This design was run with a modified .lib file in place of the original IHP SG13G2 PDK's. Gate delays, capacitances and power were changed (see the excerpt below), so these are not the results of the original IHP SG13G2. The PDK's .lef, .gds and wire RC files are unchanged.

--- src/rtl/pass_sequencer.sv ---
// pass_sequencer: steps the datapath through up to NUM_PASSES ordered passes.
// Each pass ends on end_check_i or aborts on a per-pass cycle timeout.
// Passes are separated by a one-cycle all-zero gap. ERR is sticky until clear_i.
module pass_sequencer #(
    parameter int NUM_PASSES = 3,
    parameter int CNT_W      = 8,
    parameter int IDX_W      = 2
) (
    input  logic                  clk_i,
    input  logic                  rst_i,
    input  logic                  en_i,
    input  logic                  init_i,
    input  logic                  clear_i,
    input  logic                  end_check_i,
    input  logic [IDX_W-1:0]      last_pass_i,
    input  logic [CNT_W-1:0]      pass_len_i,
    output logic [NUM_PASSES-1:0] pass_o,
    output logic [IDX_W-1:0]      pass_idx_o,
    output logic [CNT_W-1:0]      cycle_cnt_o,
    output logic                  busy_o,
    output logic                  done_o,
    output logic                  err_o,
    output logic [2:0]            curr_state_o
);

    typedef enum logic [2:0] {
        IDLE = 3'b000,
        RUN  = 3'b001,
        GAP  = 3'b010,
        DONE = 3'b011,
        ERR  = 3'b100
    } state_t;

    localparam logic [IDX_W-1:0] LAST_MAX = IDX_W'(NUM_PASSES - 1);
    localparam logic [CNT_W-1:0] CNT_MAX  = '1;

    // Held as plain bits so codes outside the enum can exist and be recovered.
    logic [2:0]       state;
    logic [IDX_W-1:0] last_pass;
    logic             timeout;

    assign curr_state_o = state;
    assign timeout      = (pass_len_i != '0) && (cycle_cnt_o == pass_len_i - CNT_W'(1));

    // Sequencer FSM; all outputs are registered alongside the state.
    always_ff @(posedge clk_i or negedge rst_i) begin
        if (!rst_i) begin
            state       <= IDLE;
            last_pass   <= '0;
            pass_o      <= '0;
            pass_idx_o  <= '0;
            cycle_cnt_o <= '0;
            busy_o      <= 1'b0;
            done_o      <= 1'b0;
            err_o       <= 1'b0;
        end else if (en_i) begin
            if (clear_i) begin
                state       <= IDLE;
                pass_o      <= '0;
                pass_idx_o  <= '0;
                cycle_cnt_o <= '0;
                busy_o      <= 1'b0;
                done_o      <= 1'b0;
                err_o       <= 1'b0;
            end else begin
                case (state)
                    IDLE, DONE: begin
                        // Start or restart at pass 0; final index clamped to the last real pass.
                        if (init_i) begin
                            state       <= RUN;
                            last_pass   <= (last_pass_i > LAST_MAX) ? LAST_MAX : last_pass_i;
                            pass_o      <= NUM_PASSES'(1);
                            pass_idx_o  <= '0;
                            cycle_cnt_o <= '0;
                            busy_o      <= 1'b1;
                            done_o      <= 1'b0;
                        end
                    end
                    RUN: begin
                        if (end_check_i) begin
                            pass_o <= '0;
                            if (pass_idx_o == last_pass) begin
                                state  <= DONE;
                                busy_o <= 1'b0;
                                done_o <= 1'b1;
                            end else begin
                                state <= GAP;
                            end
                        end else if (timeout) begin
                            // Index and count stay frozen for debug.
                            state  <= ERR;
                            pass_o <= '0;
                            busy_o <= 1'b0;
                            err_o  <= 1'b1;
                        end else if (cycle_cnt_o != CNT_MAX) begin
                            cycle_cnt_o <= cycle_cnt_o + CNT_W'(1);
                        end
                    end
                    GAP: begin
                        state       <= RUN;
                        pass_idx_o  <= pass_idx_o + IDX_W'(1);
                        pass_o      <= NUM_PASSES'(1) << (pass_idx_o + IDX_W'(1));
                        cycle_cnt_o <= '0;
                    end
                    ERR: begin
                        state <= ERR;
                    end
                    default: begin
                        state       <= IDLE;
                        pass_o      <= '0;
                        pass_idx_o  <= '0;
                        cycle_cnt_o <= '0;
                        busy_o      <= 1'b0;
                        done_o      <= 1'b0;
                        err_o       <= 1'b0;
                    end
                endcase
            end
        end
    end

endmodule

--- config.mk ---
export PLATFORM = ihp-sg13g2
export DESIGN_NAME = pass_sequencer
export DESIGN_NICKNAME = d
export VERILOG_FILES = /design/src/rtl/pass_sequencer.sv
export SDC_FILE = /design/constraint.sdc
export NUM_CORES = 1
export LEC_CHECK = 0
export BUFFER_PORTS_ARGS = -buffer_cell sg13g2_buf_1
export CORE_MARGIN = 20
export CORE_UTILIZATION = 50
export DETAILED_ROUTE_END_ITERATION = 8
export LIB_FILES = /design/modified/sg13g2_stdcell_typ_1p20V_25C.lib
export PLACE_DENSITY_LB_ADDON = 0.08
export REMOVE_ABC_BUFFERS = 1
export SLEW_MARGIN = 20
export SYNTH_ARGS = -nofsm -noshare
export SYNTH_HDL_FRONTEND = slang
export SYNTH_SLANG_ARGS = --single-unit
--- constraint.sdc ---
create_clock -name clk_i -period 1.4 [get_ports clk_i]
set_input_delay 0 -clock clk_i [delete_from_list [all_inputs] [get_ports clk_i]]
set_output_delay 0 -clock clk_i [all_outputs]
set_load 0.05 [all_outputs]
--- ihp-sg13g2_excerpts/config.mk ---
# From ihp-sg13g2/config.mk (excerpt)
# A value set with ?= is a default, which the design's own settings replace.
export DONT_USE_CELLS += \
sg13g2_lgcp_1 \
sg13g2_sighold \
sg13g2_slgcp_1 \
sg13g2_dfrbp_2
export IO_PLACER_V ?= Metal2
export IO_PLACER_H ?= Metal3
export MIN_ROUTING_LAYER    ?= Metal2
export MAX_ROUTING_LAYER    ?= Metal5
--- ihp-sg13g2_excerpts/tech.lef ---
# From ihp-sg13g2/lef/sg13g2_tech.lef (excerpt)
LAYER Metal1
  TYPE ROUTING ;
  DIRECTION HORIZONTAL ;
  PITCH 0.42 ;
  WIDTH 0.16 ;
END Metal1
LAYER Metal2
  TYPE ROUTING ;
  DIRECTION VERTICAL ;
  PITCH 0.48 ;
  WIDTH 0.20 ;
END Metal2
LAYER Metal3
  TYPE ROUTING ;
  DIRECTION HORIZONTAL ;
  PITCH 0.42 ;
  WIDTH 0.20 ;
END Metal3
LAYER Metal4
  TYPE ROUTING ;
  DIRECTION VERTICAL ;
  PITCH 0.48 ;
  WIDTH 0.20 ;
END Metal4
LAYER Metal5
  TYPE ROUTING ;
  DIRECTION HORIZONTAL ;
  PITCH 0.42 ;
  WIDTH 0.20 ;
END Metal5
# From ihp-sg13g2/lef/sg13g2_stdcell.lef (excerpt)
SITE CoreSite
  CLASS CORE ;
  SIZE 0.48 BY 3.78 ;
END CoreSite
--- ihp-sg13g2_excerpts/setRC.tcl ---
# From ihp-sg13g2/setRC.tcl (excerpt)
# kohm/um and pF/um, for estimates until the routed wires are extracted.
set_layer_rc -layer Metal2 -resistance 2.53519E-03 -capacitance 1.69121E-04
set_layer_rc -layer Metal3 -resistance 1.54329E-03 -capacitance 1.82832E-04
set_layer_rc -layer Metal4 -resistance 6.31424E-04 -capacitance 1.66454E-04
set_layer_rc -layer Metal5 -resistance 6.84051E-04 -capacitance 8.57431E-05
set_wire_rc -signal -resistance 2.07259E-03 -capacitance 1.73072E-04
set_wire_rc -clock -resistance 2.48603E-03 -capacitance 1.44812E-04
--- ihp-sg13g2_excerpts/modified/cells.lib ---
/* modified .lib: these are not the original PDK's values */
/* An excerpt, not the whole library; the values are the modified ones that the flow read. It holds,
   for a selection of cell families, the type with the most instances after synthesis. It also
   covers part of the worst setup path after synthesis. Some of that path's arcs have their delay
   table, with only the index points near the path's slews and loads. Where several tables fit an
   arc's edges, the slowest sets its delay; tables that set no delay on this path are left out.
   Further tables are examples, with their first few index points only. Other cells, attributes and
   tables are omitted. */
/* /design/modified/sg13g2_stdcell_typ_1p20V_25C.lib (modified) */
library (sg13g2_stdcell_typ_1p20V_25C) {
  delay_model : table_lookup;
  capacitive_load_unit (1,pf);
  leakage_power_unit : "1pW";
  time_unit : "1ns";
  voltage_unit : "1V";
  nom_voltage : 1.2;
  power_lut_template (POWER_7x7ds1) {
    variable_1 : input_transition_time;
    variable_2 : total_output_net_capacitance;
  }
  lu_table_template (TIMING_DELAY_7x7ds1) {
    variable_1 : input_net_transition;
    variable_2 : total_output_net_capacitance;
  }
  power_lut_template (passive_POWER_7x1ds1) {
    variable_1 : input_transition_time;
  }
  cell (sg13g2_a21o_1) {
    area : 12.7008;
    cell_leakage_power : 68.0673;
    pin (X) {
      direction : "output";
      function : "((A1*A2)+B1)";
      timing () {
        related_pin : "A1";
        timing_sense : positive_unate;
        timing_type : combinational;
        cell_rise (TIMING_DELAY_7x7ds1) {
          index_1 ("0.0186, 0.0966");
          index_2 ("0.001, 0.0234");
          values ( \
            "0.0629996, 0.118139", \
            "0.0909815, 0.146218" \
          );
        }
      }
    }
    pin (A1) {
      direction : "input";
      capacitance : 0.00198383;
    }
    pin (A2) {
      direction : "input";
      capacitance : 0.00204936;
    }
    pin (B1) {
      direction : "input";
      capacitance : 0.00192109;
    }
  }
  cell (sg13g2_and2_1) {
    area : 9.072;
    cell_leakage_power : 89.4465;
    pin (X) {
      direction : "output";
      function : "(A*B)";
      timing () {
        related_pin : "A";
        timing_sense : positive_unate;
        timing_type : combinational;
        cell_rise (TIMING_DELAY_7x7ds1) {
          index_1 ("0.0186, 0.0966, 0.174");
          index_2 ("0.001, 0.0234");
          values ( \
            "0.0583418, 0.118872", \
            "0.0866687, 0.148056", \
            "0.105258, 0.167372" \
          );
        }
      }
    }
    pin (A) {
      direction : "input";
      capacitance : 0.0021866;
    }
    pin (B) {
      direction : "input";
      capacitance : 0.00218106;
    }
  }
  cell (sg13g2_buf_4) {
    area : 14.5152;
    cell_leakage_power : 138.315;
    pin (X) {
      direction : "output";
      function : "A";
    }
    pin (A) {
      direction : "input";
      capacitance : 0.00385024;
    }
  }
  cell (sg13g2_buf_8) {
    area : 23.5872;
    pin (X) {
      direction : "output";
      function : "A";
      timing () {
        related_pin : "A";
        timing_sense : positive_unate;
        timing_type : combinational;
        cell_fall (TIMING_DELAY_7x7ds1) {
          index_1 ("0.0186, 0.0966");
          index_2 ("0.001, 0.1872, 0.312");
          values ( \
            "0.0699753, 0.142728, 0.182375", \
            "0.11122, 0.185316, 0.225029" \
          );
        }
      }
    }
    pin (A) {
      direction : "input";
      capacitance : 0.00890841;
    }
  }
  cell (sg13g2_dfrbpq_1) {
    area : 48.9888;
    cell_leakage_power : 311.415;
    pin (Q) {
      direction : "output";
      function : "IQ";
      timing () {
        related_pin : "CLK";
        timing_sense : non_unate;
        timing_type : rising_edge;
        cell_rise (TIMING_DELAY_7x7ds1) {
          index_1 ("0.0186, 0.0966, 0.174");
          index_2 ("0.039, 0.0648, 0.108");
          values ( \
            "0.301954, 0.383886, 0.520164", \
            "0.345573, 0.427096, 0.563464", \
            "0.374685, 0.456196, 0.592522" \
          );
        }
      }
    }
    pin (CLK) {
      direction : "input";
      capacitance : 0.00196647;
      internal_power () {
        rise_power (passive_POWER_7x1ds1) {
          index_1 ("0.0186, 0.0966");
          values ( \
            "0.00972118, 0.00938124" \
          );
        }
      }
    }
    pin (D) {
      direction : "input";
      capacitance : 0.00100793;
    }
    pin (RESET_B) {
      direction : "input";
      capacitance : 0.00361153;
    }
    ff (IQ,IQN) {
      clear : "RESET_B'";
      clocked_on : "CLK";
      next_state : "D";
    }
  }
  cell (sg13g2_inv_1) {
    area : 5.4432;
    cell_leakage_power : 52.2927;
    pin (Y) {
      direction : "output";
      function : "!(A)";
      timing () {
        related_pin : "A";
        timing_sense : negative_unate;
        timing_type : combinational;
        cell_rise (TIMING_DELAY_7x7ds1) {
          index_1 ("0.0186, 0.0966");
          index_2 ("0.001, 0.0234");
          values ( \
            "0.020976, 0.0865948", \
            "0.0406301, 0.129927" \
          );
        }
      }
    }
    pin (A) {
      direction : "input";
      capacitance : 0.00232263;
    }
  }
  cell (sg13g2_mux2_1) {
    area : 18.144;
    cell_leakage_power : 125.633;
    pin (X) {
      direction : "output";
      function : "(!S*A0)+(S*A1)";
      timing () {
        related_pin : "A1";
        timing_sense : positive_unate;
        timing_type : combinational;
        cell_fall (TIMING_DELAY_7x7ds1) {
          index_1 ("0.0186, 0.0966, 0.174");
          index_2 ("0.001, 0.0234");
          values ( \
            "0.124152, 0.219863", \
            "0.164704, 0.261679", \
            "0.195455, 0.29515" \
          );
        }
      }
    }
    pin (A0) {
      direction : "input";
      capacitance : 0.00225225;
    }
    pin (A1) {
      direction : "input";
      capacitance : 0.00233653;
    }
    pin (S) {
      direction : "input";
      capacitance : 0.00409075;
    }
  }
  cell (sg13g2_nand2_1) {
    area : 7.2576;
    cell_leakage_power : 35.7481;
    pin (Y) {
      direction : "output";
      function : "!(A*B)";
    }
    pin (A) {
      direction : "input";
      capacitance : 0.00245304;
    }
    pin (B) {
      direction : "input";
      capacitance : 0.0025314;
    }
  }
  cell (sg13g2_nand3_1) {
    area : 9.072;
    pin (Y) {
      direction : "output";
      function : "!(A*B*C)";
      timing () {
        related_pin : "C";
        timing_sense : negative_unate;
        timing_type : combinational;
        cell_rise (TIMING_DELAY_7x7ds1) {
          index_1 ("0.0186, 0.0966");
          index_2 ("0.001, 0.0234");
          values ( \
            "0.0436274, 0.133293", \
            "0.0858375, 0.194033" \
          );
        }
      }
    }
    pin (A) {
      direction : "input";
      capacitance : 0.0024478;
    }
    pin (B) {
      direction : "input";
      capacitance : 0.00255807;
    }
    pin (C) {
      direction : "input";
      capacitance : 0.00253229;
    }
  }
  cell (sg13g2_nor4_1) {
    area : 10.8864;
    cell_leakage_power : 73.8237;
    pin (Y) {
      direction : "output";
      function : "!(A+B+C+D)";
      timing () {
        related_pin : "A";
        timing_sense : negative_unate;
        timing_type : combinational;
        cell_rise (TIMING_DELAY_7x7ds1) {
          index_1 ("0.0186, 0.0966");
          index_2 ("0.001, 0.0234, 0.039");
          values ( \
            "0.1066, 0.351994, 0.520692", \
            "0.129868, 0.375979, 0.545105" \
          );
        }
      }
      internal_power () {
        related_pin : "D";
        rise_power (POWER_7x7ds1) {
          index_1 ("0.0186, 0.0966");
          index_2 ("0.001, 0.0234, 0.039");
          values ( \
            "0.00383255, 0.00415893, 0.00414648", \
            "0.00365281, 0.003913, 0.00394562" \
          );
        }
      }
    }
    pin (A) {
      direction : "input";
      capacitance : 0.0022998;
    }
    pin (B) {
      direction : "input";
      capacitance : 0.00231231;
    }
    pin (C) {
      direction : "input";
      capacitance : 0.00228869;
    }
    pin (D) {
      direction : "input";
      capacitance : 0.00218109;
    }
  }
  cell (sg13g2_o21ai_1) {
    area : 9.072;
    cell_leakage_power : 91.1808;
    pin (Y) {
      direction : "output";
      function : "!((A1+A2)*B1)";
      timing () {
        related_pin : "A1";
        timing_sense : negative_unate;
        timing_type : combinational;
        cell_rise (TIMING_DELAY_7x7ds1) {
          index_1 ("0.0186, 0.0966, 0.174");
          index_2 ("0.001, 0.0234, 0.039");
          values ( \
            "0.0521364, 0.174429, 0.258168", \
            "0.0743717, 0.199705, 0.283664", \
            "0.0888295, 0.221337, 0.305603" \
          );
        }
      }
      internal_power () {
        related_pin : "B1";
        rise_power (POWER_7x7ds1) {
          index_1 ("0.0186, 0.0966, 0.174");
          index_2 ("0.001, 0.0234");
          values ( \
            "0.0014327, 0.00186716", \
            "0.00130295, 0.00166749", \
            "0.00142839, 0.00154511" \
          );
        }
      }
    }
    pin (A1) {
      direction : "input";
      capacitance : 0.00354013;
    }
    pin (A2) {
      direction : "input";
      capacitance : 0.00350763;
    }
    pin (B1) {
      direction : "input";
      capacitance : 0.00337011;
    }
  }
  cell (sg13g2_or2_1) {
    area : 9.072;
    cell_leakage_power : 95.3628;
    pin (X) {
      direction : "output";
      function : "(A+B)";
    }
    pin (A) {
      direction : "input";
      capacitance : 0.00204906;
    }
    pin (B) {
      direction : "input";
      capacitance : 0.00190661;
    }
  }
  cell (sg13g2_or4_1) {
    area : 14.5152;
    pin (X) {
      direction : "output";
      function : "(A+B+C+D)";
      timing () {
        related_pin : "C";
        timing_sense : positive_unate;
        timing_type : combinational;
        cell_fall (TIMING_DELAY_7x7ds1) {
          index_1 ("0.0186, 0.0966, 0.174");
          index_2 ("0.001, 0.0234");
          values ( \
            "0.142965, 0.217474", \
            "0.165004, 0.240063", \
            "0.183379, 0.259172" \
          );
        }
      }
    }
    pin (A) {
      direction : "input";
      capacitance : 0.00214792;
    }
    pin (B) {
      direction : "input";
      capacitance : 0.00207263;
    }
    pin (C) {
      direction : "input";
      capacitance : 0.00204544;
    }
    pin (D) {
      direction : "input";
      capacitance : 0.0019773;
    }
  }
  cell (sg13g2_xnor2_1) {
    area : 14.5152;
    cell_leakage_power : 130.494;
    pin (Y) {
      direction : "output";
      function : "!(A^B)";
      timing () {
        related_pin : "A";
        timing_sense : positive_unate;
        timing_type : combinational;
        when : "B";
        cell_rise (TIMING_DELAY_7x7ds1) {
          index_1 ("0.0966, 0.174, 0.3294, 0.6408");
          index_2 ("0.001, 0.0234");
          values ( \
            "0.116379, 0.193618", \
            "0.140118, 0.2186", \
            "0.174428, 0.25539", \
            "0.221836, 0.310709" \
          );
        }
      }
    }
    pin (A) {
      direction : "input";
      capacitance : 0.00421634;
    }
    pin (B) {
      direction : "input";
      capacitance : 0.00381623;
    }
  }
}
# results with the modified .lib
== After elaboration in Yosys (flattened, before gate mapping) ==
Cells that the tools add are included.
Word-level totals
  flip-flop bits (word level): 21
  bits of input ports: 16
Operators by class
  $add $sub $neg: 3
  order comparisons: 1
  equality and inequality tests: 20
  shift-type cells: 1
  multiplexer cells: 35
  bitwise logic cells: 1
  reductions and logical operators: 15
Operator list (count)
  $mux 8: 5
  $pmux 3 s4: 2
  $pmux 8 s3: 1
  $mux 3: 7
  $ne 3x3->1 const B: 7
  $mux 1: 13
  $reduce_and 4->1: 3
  $reduce_and 5->1: 2
  $add 8x1->8 const B: 1
  $eq 8x8->1: 1
  $ne 4x4->1 const B: 2
  $ne 8x8->1 const B: 1
  $reduce_bool 8->1: 1
  $sub 8x1->8 const B: 1
  $eq 3x2->1 const B: 2
  $mux 2: 3
  $ne 2x1->1 const B: 3
  $pmux 1 s3: 2
  $pmux 2 s3: 1
  $reduce_and 3->1: 2
  $reduce_and 6->1: 1
  $reduce_or 2->1: 3
  $reduce_or 4->1: 1
  $eq 3x1->1 const B: 1
  10 further kinds: 10

== Longest topological paths before layout ==
  depth after elaboration: 7
  gate-level depth with buffers: 9
  depth with buffers taken out: 6

== Worst setup path before layout ==
OpenSTA, ideal clock, no wires.
  kind: register to register
  start: register cycle_cnt_o[3]
  end: register cycle_cnt_o[1]
  setup time: 0.142 ns
  arrival time: 1.498 ns
  data required time: 1.258 ns
  path slack: -0.240 ns
  cell stages (with the launch flop): 8
  buffers on the path: 1
  period minus slack after synthesis: 1.640 ns
  cell sequence: dfrbpq_1 > xnor2_1 > mux2_1 > mux2_1 > or4_1 > buf_8 > nand3_1 > mux2_1
Between the ends
  word-level cells in the longest chain between the ends: 4
Ends and longest elaborated chain
  start: declaration: RTL line 19  | output logic [CNT_W-1:0] cycle_cnt_o,
  start signal: assignment: RTL line 96  | cycle_cnt_o <= cycle_cnt_o + CNT_W'(1);
  $eq 8x8->1: RTL line 43  | assign timeout = (pass_len_i != '0) && (cycle_cnt_o == pass_len_i - CNT_W'(1));
  $logic_and 1x1->1: RTL line 43
  $ne 3x3->1 (no source line)
  $reduce_and 6->1 (no source line) (*)
Every way passes the cells marked *; elsewhere a longest branch is shown, timed or not.
A chain may end at the register's enable or synchronous reset.

== Final worst setup path ==
  start: register cycle_cnt_o[3]
  end: register state[2] (netlist: curr_state_o[2])
Between the ends
  word-level cells in the longest chain between the ends: 4
Ends and longest elaborated chain
  $eq 8x8->1: RTL line 43
  $logic_and 1x1->1: RTL line 43
  $ne 4x4->1 (no source line)
  $reduce_and 3->1 (no source line)
  end signal: assignment: RTL line 48  | state <= IDLE;
  end signal: assignment: RTL line 58  | state <= IDLE;
  end signal: assignment: RTL line 70  | state <= RUN;
  end: declaration: RTL line 38  | logic [2:0] state;
Every way passes these cells.

== The excerpt's cells in the synthesized netlist ==
Instances and area
  dfrbpq_1: count 21, total area 1028.8 sq um
  o21ai_1: count 16, total area 145.2 sq um
  nand2_1: count 16, total area 116.1 sq um
  nor4_1: count 12, total area 130.6 sq um
  a21o_1: count 10, total area 127.0 sq um
  inv_1: count 10, total area 54.4 sq um
  and2_1: count 9, total area 81.6 sq um
  nand3_1: count 8, total area 72.6 sq um
  mux2_1: count 5, total area 90.7 sq um
  buf_4: count 4, total area 58.1 sq um
  xnor2_1: count 4, total area 58.1 sq um
  or2_1: count 4, total area 36.3 sq um
  or4_1: count 2, total area 29.0 sq um
  buf_8: count 1, total area 23.6 sq um
  other types (17): count 60, total area 631.3 sq um
  all cells: count 182, total area 2683.4 sq um

== Worst setup path after synthesis, arc by arc ==
OpenSTA, ideal clock, no wires.
Launch
  kind: register to register
  clock arrival at the launching flip-flop: 0.0000 ns
Arc by arc
  dfrbpq_1: arc CLK->Q, edges rise->rise, slew at the input 0.0000 ns, output load 0.0638 pF, arc delay 0.3703 ns, output arrival 0.3703 ns
  xnor2_1: arc A->Y, edges rise->rise, slew at the input 0.3020 ns, output load 0.0068 pF, arc delay 0.1892 ns, output arrival 0.5595 ns
  mux2_1: arc S->X, edges rise->fall, slew at the input 0.1298 ns, output load 0.0023 pF, arc delay 0.2368 ns, output arrival 0.7962 ns
  mux2_1: arc A1->X, edges fall->fall, slew at the input 0.0430 ns, output load 0.0020 pF, arc delay 0.1412 ns, output arrival 0.9374 ns
  or4_1: arc C->X, edges fall->fall, slew at the input 0.0431 ns, output load 0.0088 pF, arc delay 0.1758 ns, output arrival 1.1132 ns
  buf_8: arc A->X, edges fall->fall, slew at the input 0.0520 ns, output load 0.0314 pF, arc delay 0.0996 ns, output arrival 1.2128 ns
  nand3_1: arc C->Y, edges fall->rise, slew at the input 0.0314 ns, output load 0.0041 pF, arc delay 0.0635 ns, output arrival 1.2763 ns
  mux2_1: arc S->X, edges rise->fall, slew at the input 0.1008 ns, output load 0.0010 pF, arc delay 0.2217 ns, output arrival 1.4980 ns
At the end point
  arrival time: 1.4980 ns
  data required time: 1.2580 ns
  path slack: -0.2400 ns

# results with the modified .lib
==> flow_summary_export.csv <==
group,metric,value,unit
power,p_per_area,485,mW/mm^2
sta,timing.final.crit_share,1.02,
logic_synthesis,synthTopCellsByCount,"21 x dfrbpq_1, 16 x nand2_1, 16 x o21ai_1",
logic_synthesis,syn_inst,182,
die,dieHeight,113,um
cts,h-tree-depth,2,
cts,clk_pin_slew,50,ps
layout,nFillCells,280,
power,seqPwrFrac,0.560,
outcome,status,"complete, but fails checks",
run,drv_cap,0,
place,dpl_cell_area,0.00294,sq mm
sta,drv_fanout,0,
layout,fin_area,0.00313,sq mm
detailed_routing,wl_metal3,2430,um
die,die_x,113,um
global_routing,grt_pass1_vias,1485,
logic_synthesis,synth_warnings,1,
setup_path,worst-setup-path-type,"register to register",
logic_synthesis,synthMostInstantiatedCell,"dfrbpq_1",
layout,drive_gt1_frac,0.0661,
detailed_routing,drc,0,
logic_synthesis,yosysSeqAreaShare,0.383,
outcome,violations,"setup timing",
detailed_routing,vias,1507,
die,n_tap_cell,0,
layout,areaGrowthSynthToFinish,16.7,%
sta,timing.fmax,0.698,GHz
cts,cts_tree,"done",
global_routing,grtUsageTotal,0.0647,
global_routing,overflow,0,
power,pwr-share-clk,0.166,
cts,clock_latency,210,ps
sta,tightest_slew,249,ps
cts,cts-root-buf,"buf_4",
min_path,hold_class,"input port to register",
power,peakVddDrop,0.00717,V
logic_synthesis,synth-seq-cells,21,
sta,holdWs,30.5,ps
logic_synthesis,synth_top_area_cell,"dfrbpq_1",
die,coreArea,0.00496,sq mm
power,p_leak,72.4,nW
sta,final_hold_viol_count,0,
layout,nNetsFinal,257,
power,p_int,1.09,mW
place,placed_cells,229,
global_routing,grt_pass1_wl,9130,um
sta,rsz0062_at_grt,"true",
detailed_routing,avgViaCountPerCell,6.23,
place,finalWeightedCongestion,0.477,
global_routing,grt_max_degree,9,
power,finalPower,1.52,mW
die,ioPinCount,35,
setup_path,critPathCaptureType,"register",
sta,finalWorstSetupSlack,-32.9,ps
place,dp_hpwl,4580,um
setup_path,arrival,1480,ps
detailed_routing,first_pass_iters,4,
detailed_routing,drt-metal2-wl,3240,um
logic_synthesis,syn_avg_cell_area,14.7,sq um
setup_path,worst_ep_required_time,1450,ps
cts,clock_path_buffers,2,
logic_synthesis,synth_ff_type,"dfrbpq_1",
setup_path,critPathMaxFanout,8,
sta,drv_slew,0,
sta,setup_viol,2,
sta,slew_headroom,0.901,
logic_synthesis,synth.distinct_cells,31,
die,die_area,0.0128,sq mm
power,power_frac_comb,0.274,
detailed_routing,antenna_left,0,
layout,stdcell_count,242,
sta,fin_crit,1430,ps
detailed_routing,wl_metal4,105,um
place,portBuffers,34,
logic_synthesis,synth_area,0.00268,sq mm
detailed_routing,drtIter0Drc,97,
die,start_util,0.541,
detailed_routing,wire_per_inst,23.9,um
power,p_sw,430,uW
logic_synthesis,yosysTopAreaCellShare,0.383,
cts,cts_made_buffers,5,
logic_synthesis,synth_area_leaders,"dfrbpq_1 38%, o21ai_1 5.4%, nor4_1 4.9%",
die,num_rows,18,
global_routing,antenna_found_initial,0,
cts,clock-sinks,21,
power,swShare,0.283,
detailed_routing,routed_wirelength,5780,um
setup_path,crit_path_start_kind,"register",
sta,skew,5.31,ps
layout,n_antenna_cell,0,
==> final cells by class <==
class | count | area, sq um | area share
clock inverter | 3 | 16.3 | 0.00521
timing repair buffer | 60 | 483 | 0.154
multi-input combinational | 143 | 1470 | 0.470
sequential | 21 | 1030 | 0.330
clock buffer | 5 | 72.6 | 0.0232
inverter | 10 | 54.4 | 0.0174
==> flip-flops by register name, indices dropped and copies added (netlist names) <==
signal,cells
cycle_cnt_o,8
pass_o,3
pass_idx_o,2
busy_o,1
curr_state_o,3
err_o,1
done_o,1
last_pass,2
==> routing by layer <==
| metal | track usage | up-vias | share of wire |
|---|---|---|---|
| Metal1 | - | 781 | - |
| Metal2 | 0.171 | 702 | 0.56 |
| Metal3 | 0.0973 | 24 | 0.42 |
| Metal4 | 0 | 0 | 0.018 |
| Metal5 | 0 | - | 0 |
==> critical path, stage by stage (launching register included) <==
cell and delay (ps):
dfrbpq_2 220, xnor2_1 120, mux2_1 240, mux2_1 150, or4_1 210, buf_8 120
buf_8 80, a221oi_1 130
==> power groups by stage <==
stage	registers, mW	logic, mW	clock network [mW]
final	0.849	0.416	0.252
after global routing	0.858	0.464	0.282
after CTS	0.850	0.408	0.256
after detailed placement	0.859	0.403	0
after global placement	0.853	0.397	0
after floorplan	0.949	0.182	0
==> final timing paths <==
kind / startpoint / end / slack (ps) / cells after the start
worst max-delay path: cycle_cnt_o[3] / curr_state_o[2] / -30 / 7
worst min-delay path: last_pass_i[1] / last_pass[1] / 30 / 2
worst max register to register: cycle_cnt_o[3] / curr_state_o[2] / -30 / 7
worst min register to register: done_o / done_o / 300 / 2
max in group asynchronous: rst_i / cycle_cnt_o[0] / 1070 / 2
min in group asynchronous: rst_i / cycle_cnt_o[6] / 80 / 1
==> through the flow <==
stage | setup slack [ps] | utilization | setup TNS, ps
after floorplan | -262 | - | -1760
final | -32.9 | 0.631 | -38.5
after CTS | -53.1 | 0.621 | -82.0
after global routing | -99.1 | 0.631 | -737
after global placement | 35.8 | 0.593 | 0
after detailed placement | -26.3 | 0.593 | -133
==> cell usage in the layout (no fill, tap or decap), drive strengths merged <==
cell type / n
dfrbpq: 21
or2: 4
nor2b: 4
a21o: 10
nand2: 16
a22oi: 3
o21ai: 16
or4: 2
xnor2: 4
nand3: 8
buf: 64
and3: 1
a221oi: 3
nor2: 10
nand3b: 1
nor4: 12
nand2b: 11
mux2: 5
nand4: 3
nor3: 5
and4: 2
and2: 9
a21oi: 10
inv: 13
dlygate4sd3: 1
or3: 1
xor2: 3
==> cells by family (layout without fill, tap and decap cells) <==
| family | Yosys count | after routing | synth area share |
|---|---|---|---|
| AO/OA/AOI/OAI | 42 | 42 | 0.166 |
| XOR/XNOR | 7 | 7 | 0.0379 |
| buffers and inverters | 18 | 78 | 0.0730 |
| flip-flops | 21 | 21 | 0.383 |
| multiplexers | 5 | 5 | 0.0338 |
| AND/OR/NAND/NOR | 89 | 89 | 0.306 |
==> what timing repair did <==
item,CTS,global route
setup buffers,2,2
setup endpoints to repair,14,19
gates resized for setup,3,6
gates cloned,0,0
hold endpoints to repair,1,0
hold buffers,1,0
pin swaps,6,9
No activity file was read; power rests on OpenSTA's default activity.
